`src/rtl/eight_bit_adder.sv`:
```
// 8-bit ripple-carry adder with registered sum, carry-out and signed overflow.
// The ripple chain is built from eight explicit 1-bit full adder cells.

module eight_bit_adder_fa (
  input  logic a_i,
  input  logic b_i,
  input  logic c_i,
  output logic s_o,
  output logic c_o
);

  assign s_o = a_i ^ b_i ^ c_i;
  assign c_o = (a_i & b_i) | (c_i & (a_i ^ b_i));

endmodule

module eight_bit_adder (
  input  logic       clk,
  input  logic       rst_n,
  input  logic [7:0] a,
  input  logic [7:0] b,
  input  logic       in_valid,
  output logic [7:0] o,
  output logic       cout,
  output logic       over_flow,
  output logic       out_valid
);

  logic [8:0] carry;
  logic [7:0] sum;
  logic       ovf;

  logic [7:0] o_d, o_q;
  logic       cout_d, cout_q;
  logic       over_flow_d, over_flow_q;
  logic       out_valid_d, out_valid_q;

  assign carry[0] = 1'b0;

  for (genvar i = 0; i < 8; i++) begin : g_fa
    eight_bit_adder_fa u_fa (
      .a_i (a[i]),
      .b_i (b[i]),
      .c_i (carry[i]),
      .s_o (sum[i]),
      .c_o (carry[i+1])
    );
  end

  // Signed overflow: carry into the sign bit differs from carry out of it.
  assign ovf = carry[7] ^ carry[8];

  always_comb begin
    o_d         = o_q;
    cout_d      = cout_q;
    over_flow_d = over_flow_q;
    out_valid_d = 1'b0;
    if (in_valid) begin
      o_d         = sum;
      cout_d      = carry[8];
      over_flow_d = ovf;
      out_valid_d = 1'b1;
    end
  end

  always_ff @(posedge clk or negedge rst_n) begin
    if (!rst_n) begin
      o_q         <= 8'h00;
      cout_q      <= 1'b0;
      over_flow_q <= 1'b0;
      out_valid_q <= 1'b0;
    end else begin
      o_q         <= o_d;
      cout_q      <= cout_d;
      over_flow_q <= over_flow_d;
      out_valid_q <= out_valid_d;
    end
  end

  assign o         = o_q;
  assign cout      = cout_q;
  assign over_flow = over_flow_q;
  assign out_valid = out_valid_q;

endmodule

```
`config.mk`:
```
export PLATFORM = asap7
export DESIGN_NAME = eight_bit_adder
export DESIGN_NICKNAME = d
export VERILOG_FILES = /design/src/rtl/eight_bit_adder.sv
export SDC_FILE = /design/constraint.sdc
export NUM_CORES = 1
export LEC_CHECK = 0
export BUFFER_PORTS_ARGS = -buffer_cell BUFx2_ASAP7_75t_R
export CORE_AREA = 1 1 5.4 5.6
export CORNER = BC
export DETAILED_ROUTE_END_ITERATION = 10
export DIE_AREA = 0 0 6.4 6.6
export PLACE_DENSITY = 0.79
export SYNTH_ARGS = -nofsm -noshare
export SYNTH_HDL_FRONTEND = slang
export SYNTH_SLANG_ARGS = --single-unit
```
`constraint.sdc`:
```
# times in ps, capacitances in fF
create_clock -name clk -period 470 [get_ports clk]
set_clock_uncertainty 20 [all_clocks]
set_input_delay 23.5 -clock clk [delete_from_list [all_inputs] [get_ports clk]]
set_output_delay 23.5 -clock clk [all_outputs]
set_load 0.5 [all_outputs]
```
==> summary.md, run 1 <==
| Metric | Value |
|---|---|
| RePlAce Congestion | `0.487` |
| Most frequent cells in the layout | `BUFx2, INVx1, DFFASRHQNx1, TIEHIx1, FAx1` |
| Setup TNS | `0 ps` |
| Final hold viol count | `0` |
| TritonCTS clock tree | `built` |
| First-pass GRT wire length | `266 um` |
| Synthesis-to-finish area growth | `44.4%` |
| DR pass1 iterations | `2` |
| ANT cells | `0` |
| Slew @ Worst Pin | `69.9 ps` |
| Unrepaired setup endpoints after global routing | `false` |
| CP arrival | `289 ps` |
| Hold Crit Start | `a[7]` |
| Final min period | `292 ps` |
| CTS max path bufs | `2` |
| Worst path top cell family by delay | `adder cells` |
| Boundary pin count | `30` |
| DRT Wirelength | `152 um` |
| Fill cells | `109` |
| Max cap viols | `0` |
| Sink Count | `11` |
| Maximum VDD drop | `2320 uV` |
| Routed wl M3 | `75 um` |
| Post-detailed-route wirelength per cell | `1.06 um` |
| Final-stage net count | `139` |
| Power, Total | `0.0000959 W` |
| WHS | `3.61 ps` |
| Clock latency on the worst-skew pair | `29 ps` |
| Starting DRT DRC Count | `1` |
| Core area | `18.9 um^2` |
| I/O Buffers | `29` |
| Post-DRT Antenna Nets | `0` |
| Remaining DRCs | `0` |
| Most common cell after layout, fill and taps aside | `BUFx2` |
| Die area | `42.2 um^2` |
| Die Y | `6.60 um` |
| Worst-path maximum fanout | `2` |
| CTS clock-pin slew for the worst setup and hold paths | `16 ps` |
| FMAX | `3420 MHz` |
| CTS Buf Count | `3` |
| Post-Synthesis Cells | `65` |
| Core Util, Final | `68.8%` |
| # resized after CTS | `0` |
| H-tree levels | `1` |
| Die extent in x | `6.40 um` |
| Slowest stage delay, CP | `30 ps` |
| Register bit total from synthesis | `11` |
| DRT M2 WL | `53 um` |
| Endpoints failing setup | `0` |
| Via Count | `655` |
| Yosys cell types | `14` |
| Gr usage total | `5.04%` |
| Synth Cell Area | `9.00 um^2` |
| Status | `complete, no violations` |
| CP Launch Type | `primary input` |
| Site Rows | `16` |
| Placed Instance Area | `12.3 um^2` |
| Fin area | `13.0 um^2` |
| Share of layout cells above drive strength 1 | `42.0%` |
| CP max-delay cell | `FAx1` |
| Buf/Inv on CP | `7` |
| Hold WC Path Type | `primary input to flop` |
| Post-CTS Setup Inserts | `0` |
| Vias in the first global route | `681` |
| Effective utilization at floorplan | `47.6%` |
| Vias per inst | `4.55` |
| Crit Path Category | `primary input to flop` |
| Synth warn | `1` |
| Largest net degree at the start of global routing | `23` |
| R2r startpoint | `over_flow` |
| CP Capture Type | `flop` |
| Mean Syn Cell Area | `0.138 um^2` |
| Leak | `5.97 nW` |
| Post-route clock period utilization | `62.2%` |
| M4 WL | `14 um` |
| Hold Buf Count CTS | `6` |
| Total grt overflow | `0` |
| Root Driver | `BUFx2` |
| CP most frequent cell | `FAx1` |
| Slew Limit Fails | `0` |
| Critical path launch point | `b[0]` |
| Worst Path Required | `466 ps` |
| Power Density | `7380 nW/um^2` |
| Critical path cell sequence | `BUFx2, BUFx2, AND2x2, FAx1, INVx1, FAx1, INVx1, FAx1, INVx1, FAx1, INVx1, FAx1, FAx1, INVx1, FAx1, AO21x1` |
| Worst rel slew slack | `78.2%` |
| Detailed placement HPWL | `128 um` |
| Post-synthesis sequential area ratio | `46.4%` |
==> layout make-up <==
type	instances	area (um^2)	area share (%)
Sequential cell	11	4.17	32.1
Multi-Input combinational cell	31	3.69	28.4
Timing Repair Buffer	35	2.55	19.6
Tap cell	32	0.933	7.18
Inverter	20	0.875	6.73
Tie cell	11	0.481	3.70
Clock buffer	4	0.292	2.24
==> worst reg2reg max path: cells and delay by family (launching register included) <==
family | cells | stage delay [ps]
DFF | 1 | 46
and+or+nand+nor | 2 | 36
==> cell usage after synthesis <==
library cell	n	area share [%]
AND2x2	1	0.97
AND4x1	2	2.3
AO21x1	3	2.9
BUFx2	1	0.81
BUFx6f	1	1.6
DFFASRHQNx1	11	46
FAx1	7	16
INVx1	20	9.7
NAND2x1	5	4.9
NOR2x1	5	4.9
OA21x2	6	6.8
OAI21x1	1	1.3
OR3x2	1	1.1
TIEHIx1	1	0.49
==> final timing paths <==
| check | cells after the start | slack (ps) | endpoint |
|---|---|---|---|
| max reg2reg | 2 | 367 | over_flow |
| min in group asynchronous | 4 | 8 | o[0] |
| min | 3 | 4 | over_flow |
| max in group asynchronous | 4 | 411 | o[4] |
| max | 16 | 178 | o[7] |
| min reg2reg | 2 | 29 | o[1] |
==> sequential cells by signal, indices dropped and copies added (netlist names) <==
name / cells
o: 8
over_flow: 1
out_valid: 1
cout: 1
==> where the power goes <==
group,internal (W),leakage [nW],total [W],switching (W)
Sequential,0.0000367,1.31,0.0000391,0.00000248
Combinational,0.0000180,4.49,0.0000335,0.0000155
Clock,0.0000113,0.174,0.0000233,0.0000120
Total,0.0000659,5.97,0.0000959,0.0000299
==> layer usage <==
| metal | vias to the layer above | GRT usage (%) | part of all wire (%) |
|---|---|---|---|
| M1 | 255 | - | - |
| M2 | 343 | 9.81 | 35 |
| M3 | 40 | 9.72 | 49 |
| M4 | 17 | 2.75 | 9.2 |
| M5 | 0 | 2.62 | 5.9 |
| M6 | 0 | 0 | 0 |
| M7 | - | 0 | 0 |
==> per-stage QoR <==
| stage | std cells | worst slack (ps) |
|---|---|---|
| CTS | 144 | 175 |
| floorplan | 75 | 184 |
| global placement | 134 | 159 |
| detailed placement | 134 | 157 |
| global route | 144 | 166 |
| finish | 144 | 178 |
==> logic make-up (layout without fill, tap and decap cells) <==
group                      count (synthesis)  count (layout)  share of synthesized area [%]
AOI/OAI and AO/OA                         10              10                           11.0
adders and majority gates                  7               7                           15.9
buffers and inverters                     22              59                           12.2
DFF                                       11              11                           46.4
other                                      1              11                          0.486
and+or+nand+nor                           14              14                           14.1
No activity file was read; power rests on OpenSTA's default activity.
==> inputs of run 2 (changes only) <==
--- a/config.mk
+++ b/config.mk
@@ -6,11 +6,11 @@
 export NUM_CORES = 1
 export LEC_CHECK = 0
 export BUFFER_PORTS_ARGS = -buffer_cell BUFx2_ASAP7_75t_R
-export CORE_AREA = 1 1 5.4 5.6
+export CORE_AREA = 1 1 5.3 6.4
 export CORNER = BC
 export DETAILED_ROUTE_END_ITERATION = 10
-export DIE_AREA = 0 0 6.4 6.6
-export PLACE_DENSITY = 0.79
+export DIE_AREA = 0 0 6.3 7.4
+export PLACE_DENSITY = 0.73
 export SYNTH_ARGS = -nofsm -noshare
 export SYNTH_HDL_FRONTEND = slang
 export SYNTH_SLANG_ARGS = --single-unit
==> constraint.sdc (replaced) <==
# times in ps, capacitances in fF
create_clock -name clk -period 260 [get_ports clk]
set_clock_uncertainty 20 [all_clocks]
set_input_delay 13 -clock clk [delete_from_list [all_inputs] [get_ports clk]]
set_output_delay 13 -clock clk [all_outputs]
set_load 0.5 [all_outputs]
==> summary.md, run 2 (synthesis gave the netlist of run 1 again) <==
| Metric | Value |
|---|---|
| Max reg flops | `8` |
| Routed wl M3 | `96 um` |
| Max cap viols | `0` |
| Total grt overflow | `0` |
| CTS max path bufs | `2` |
| Status | `finished with violations` |
| Failing checks | `negative setup slack` |
| CP Launch Type | `primary input` |
| M4 WL | `11 um` |
| Slew Limit Fails | `0` |
| RePlAce Congestion | `0.497` |
| Post-DRT Antenna Nets | `0` |
| Post-detailed-route wirelength per cell | `1.08 um` |
| Most common cell after layout, fill and taps aside | `BUFx2` |
| DRT M2 WL | `52 um` |
| Slew @ Worst Pin | `70.0 ps` |
| Detailed placement HPWL | `132 um` |
| Crit Path Category | `primary input to flop` |
| Root Driver | `BUFx2` |
| Most frequent cells in the layout | `BUFx2, INVx1, DFFASRHQNx1, TIEHIx1, FAx1` |
| Remaining DRCs | `0` |
| Post-CTS Setup Inserts | `0` |
| TritonCTS clock tree | `built` |
| Die Y | `7.40 um` |
| I/O Buffers | `29` |
| Final Instance Count excl. Fillers | `168` |
| Maximum VDD drop | `4270 uV` |
| Power, Total | `0.000186 W` |
| Fill cells | `133` |
| CTS clock-pin slew for the worst setup and hold paths | `15 ps` |
| Hold WC Path Type | `primary input to flop` |
| Die area | `46.6 um^2` |
| Synthesis-to-finish area growth | `63.7%` |
| ANT cells | `0` |
| Vias per inst | `4.45` |
| Post-route clock period utilization | `101%` |
| Effective utilization at floorplan | `41.1%` |
| CTS Buf Count | `3` |
| Reg area | `4.17 um^2` |
| Gr usage total | `5.45%` |
| Worst rel slew slack | `78.1%` |
| Unrepaired setup endpoints after global routing | `true` |
| CP Capture Type | `flop` |
| Worst Path Required | `256 ps` |
| Final min period | `263 ps` |
| CP arrival | `259 ps` |
| FMAX | `3800 MHz` |
| Vias in the first global route | `816` |
| DRT Wirelength | `182 um` |
| Largest net degree at the start of global routing | `23` |
| DR pass1 iterations | `2` |
| Sink Count | `11` |
| Worst-path maximum fanout | `2` |
| Share of layout cells above drive strength 1 | `50.0%` |
| Final hold viol count | `0` |
| Core area | `21.9 um^2` |
| Die extent in x | `6.30 um` |
| Power Density | `12600 nW/um^2` |
| Multi-input gate area | `3.75 um^2` |
| Endpoints failing setup | `1` |
| Via Count | `747` |
| Starting DRT DRC Count | `5` |
| First-pass GRT wire length | `310 um` |
| Site Rows | `19` |
| Boundary pin count | `30` |
| Clock latency on the worst-skew pair | `29 ps` |
| Setup ws final | `-2.87 ps` |
| DP Cell Count | `143` |
| Final-stage net count | `157` |
| H-tree levels | `1` |
| Leak | `7.09 nW` |
run 2: through the flow:
stage | setup WS [ps] | area [um^2] | TNS (ps) | hold WS [ps] | utilization (%)
6_report | -2.87 | 14.7 | -2.87 | 1.67 | 67.3
3_3_place_gp | -37.7 | 12.8 | -83.3 | -2.53 | 58.3
3_5_place_dp | -39.2 | 12.8 | -88.2 | -2.66 | 58.3
4_1_cts | -4.98 | 14.7 | -4.98 | 0.990 | 67.3
5_1_grt | -15.3 | 14.7 | -18.8 | 1.17 | 67.3
2_1_floorplan | -11.9 | 9.49 | -13.4 | -23.9 | -
run 2: timing repair:
item                       CTS  global route
setup endpoints to repair    1             2
pin swaps                    1             1
hold buffers                21             0
gates resized for setup      6             0
hold endpoints to repair    21             0
run 2: final cells by class:
type / count / share of cell area (%)
Inverter: 20 / 5.94
Timing Repair Buffer: 53 / 27.5
Multi-Input combinational cell: 31 / 25.4
Sequential cell: 11 / 28.3
Tap cell: 38 / 7.52
Tie cell: 11 / 3.27
Clock buffer: 4 / 1.98
run 2: worst max-delay path, stage by stage:
cell,delay [ps]
BUFx6f,10
AND2x4,14
FAx1,14
INVx1,12
FAx1,16
INVx1,12
FAx1,17
INVx1,12
FAx1,17
INVx1,12
FAx1,24
FAx1,21
INVx1,17
FAx1,30
AO21x1,17
run 2: final timing paths:
kind / from / endpoint / slack (ps) / cells after the start
worst max-delay path: a[0] / o[7] / -3 / 15
worst min-delay path: b[0] / o[0] / 2 / 5
worst max register to register: over_flow / over_flow / 156 / 2
worst min register to register: o[2] / o[2] / 29 / 2
max in group asynchronous: rst_n / o[6] / 200 / 5
min in group asynchronous: rst_n / o[5] / 8 / 5
run 2: per-layer routing:
metal | track usage, % | vias up | part of all wire (%)
M5 | 4.72 | 0 | 12
M1 | - | 291 | -
M2 | 8.76 | 386 | 29
M4 | 1.14 | 23 | 6.0
M6 | 0 | 0 | 0
M3 | 12.3 | 47 | 53
M7 | 0 | - | 0
run 2: where the power goes:
group	switching [W]	internal [W]	total, W
clock	0.0000213	0.0000204	0.0000417
sequential	0.00000456	0.0000663	0.0000708
combinational	0.0000312	0.0000423	0.0000735
==> inputs of run 3 (changes only) <==
--- a/config.mk
+++ b/config.mk
@@ -6,11 +6,12 @@
 export NUM_CORES = 1
 export LEC_CHECK = 0
 export BUFFER_PORTS_ARGS = -buffer_cell BUFx2_ASAP7_75t_R
-export CORE_AREA = 1 1 5.3 6.4
+export CORE_AREA = 0.8 0.8 5.1 6.2
 export CORNER = BC
 export DETAILED_ROUTE_END_ITERATION = 10
-export DIE_AREA = 0 0 6.3 7.4
+export DIE_AREA = 0 0 5.9 7
 export PLACE_DENSITY = 0.73
 export SYNTH_ARGS = -nofsm -noshare
 export SYNTH_HDL_FRONTEND = slang
 export SYNTH_SLANG_ARGS = --single-unit
+export TNS_END_PERCENT = 30
==> summary.md, run 3 (synthesis gave the netlist of run 1 again) <==
| Metric | Value |
|---|---|
| Detailed placement HPWL | `122 um` |
| CP Launch Type | `primary input` |
| Worst rel slew slack | `77.5%` |
| Core area | `21.9 um^2` |
| Vias per inst | `4.43` |
| DR pass1 iterations | `2` |
| Endpoints failing setup | `1` |
| Post-DRT Antenna Nets | `0` |
| RePlAce Congestion | `0.506` |
| FMAX | `3830 MHz` |
| Power Density | `12500 nW/um^2` |
| Slowest stage delay, CP | `30 ps` |
| Boundary pin count | `30` |
| Share of layout cells above drive strength 1 | `50.0%` |
| ANT cells | `0` |
| Status | `finished with violations` |
| DP Cell Count | `143` |
| CTS max path bufs | `2` |
| Unrepaired setup endpoints after global routing | `true` |
| Post-detailed-route wirelength per cell | `0.994 um` |
| CTS clock-pin slew for the worst setup and hold paths | `16 ps` |
| Worst Reg2Reg Path Length in Cells | `2` |
| Synthesis-to-finish area growth | `65.0%` |
| Remaining DRCs | `0` |
| Flop-to-flop setup slack | `156 ps` |
| Worst Path Required | `255 ps` |
| Post-route clock period utilization | `100%` |
| Most frequent cells in the layout | `BUFx2, INVx1, DFFASRHQNx1, TIEHIx1, FAx1` |
| CP most frequent cell | `FAx1` |
| Setup crit end | `o[7]` |
| Fill cells | `132` |
| Hold WC Path Type | `primary input to flop` |
| CTS Buf Count | `3` |
| Post-CTS Setup Inserts | `0` |
| Failing checks | `negative setup slack` |
| Die extent in x | `5.90 um` |
| Final hold viol count | `0` |
| Starting DRT DRC Count | `5` |
| Multi-input gate area | `3.75 um^2` |
| Site Rows | `19` |
| H-tree levels | `1` |
| Core Util, Final | `67.8%` |
| Via Count | `745` |
| Setup TNS | `-1.19 ps` |
| WHS | `0.932 ps` |
| Critical path launch point | `a[0]` |
| Max cap viols | `0` |
| Slew Limit Fails | `0` |
| First-pass GRT wire length | `308 um` |
| Reg area | `4.17 um^2` |
| CP arrival | `256 ps` |
| Gr usage total | `5.95%` |
| Effective utilization at floorplan | `41.1%` |
| CP Capture Type | `flop` |
| Slew @ Worst Pin | `72.1 ps` |
| Die Y | `7 um` |
| R2r startpoint | `over_flow` |
| TritonCTS clock tree | `built` |
| Vias in the first global route | `864` |
| Clock latency on the worst-skew pair | `30 ps` |
| I/O Buffers | `29` |
| Sink Count | `11` |
| Final min period | `261 ps` |
| Final Instance Count excl. Fillers | `168` |
| Critical path cell sequence | `BUFx12f, AND2x4, FAx1, INVx1, FAx1, INVx1, FAx1, INVx1, FAx1, INVx1, FAx1, FAx1, INVx1, FAx1, AO21x1` |
| Most common cell after layout, fill and taps aside | `BUFx2` |
| Leak | `7.22 nW` |
| Crit Path Category | `primary input to flop` |
| Max reg flops | `8` |
| Maximum VDD drop | `3660 uV` |
| Worst-path maximum fanout | `2` |
| Total grt overflow | `0` |
| CP max-delay cell | `FAx1` |
| Die area | `41.3 um^2` |
| Setup ws final | `-1.19 ps` |
| DRT Wirelength | `167 um` |
| FF-to-FF End | `over_flow` |
| Final-stage net count | `157` |
| Root Driver | `BUFx2` |
| Largest net degree at the start of global routing | `23` |
==> run 3: cell count changes in the layout (fill, tap and decap cells not counted) <==
| cell | delta |
|---|---|
| BUFx12f | +1 |
| BUFx6f | -1 |
==> run 3: layer usage <==
layer / track usage, % / wire (um) / up-vias
M5: 4.77 / 18 / 0
M6: 0 / 0 / 0
M1: - / - / 291
M3: 11.7 / 84 / 43
M2: 11.1 / 51 / 387
M4: 1.98 / 13 / 24
M7: 0 / 0 / -
==> run 3: critical path: cells and delay by family <==
kind | cells | cell delay, ps
adders and majority gates | 7 | 138
buffers and inverters | 6 | 73
AOI/OAI and AO/OA | 1 | 17
and+or+nand+nor | 1 | 14
==> run 3: worst min-delay path by stage <==
stage / startpoint / endpoint / slack, ps / depth (start not counted)
floorplan: rst_n / cout / -24 / 0
global placement: rst_n / o[3] / -2 / 1
detailed placement: rst_n / o[3] / -2 / 1
CTS: b[0] / o[0] / 0.4 / 5
global route: b[0] / o[0] / 0.7 / 5
finish: b[0] / o[0] / 0.9 / 5
==> run 3: what timing repair did <==
action,4_1_cts,5_1_grt
pin swaps,1,1
endpoints found under the setup margin,1,2
hold buffers,21,0
endpoints found under the hold margin,21,0
resized for setup,7,1
==> run 3: per-stage QoR <==
stage / area (um^2) / power [W] / worst slack (ps)
5_1_grt: 14.8 / 0.000194 / -14.7
2_1_floorplan: 9.43 / 0.000109 / -15.6
6_report: 14.8 / 0.000186 / -1.19
3_3_place_gp: 12.7 / 0.000132 / -38.7
4_1_cts: 14.7 / 0.000187 / -3.17
3_5_place_dp: 12.7 / 0.000132 / -40.1
==> run 3: cell type report <==
type / instances / area share, %
multi-input cells: 31 / 25.2
well taps: 38 / 7.47
inverters: 20 / 5.89
clock buffers: 4 / 1.96
repair buffers: 53 / 28.1
tie cells: 11 / 3.24
flip-flops and latches: 11 / 28.1
==> run 3: power by group <==
group	internal, W	total [W]	leakage, nW	switching, W
Clock	0.0000204	0.0000417	0.174	0.0000213
Sequential	0.0000663	0.0000707	1.31	0.00000441
Combinational	0.0000429	0.0000737	5.73	0.0000308
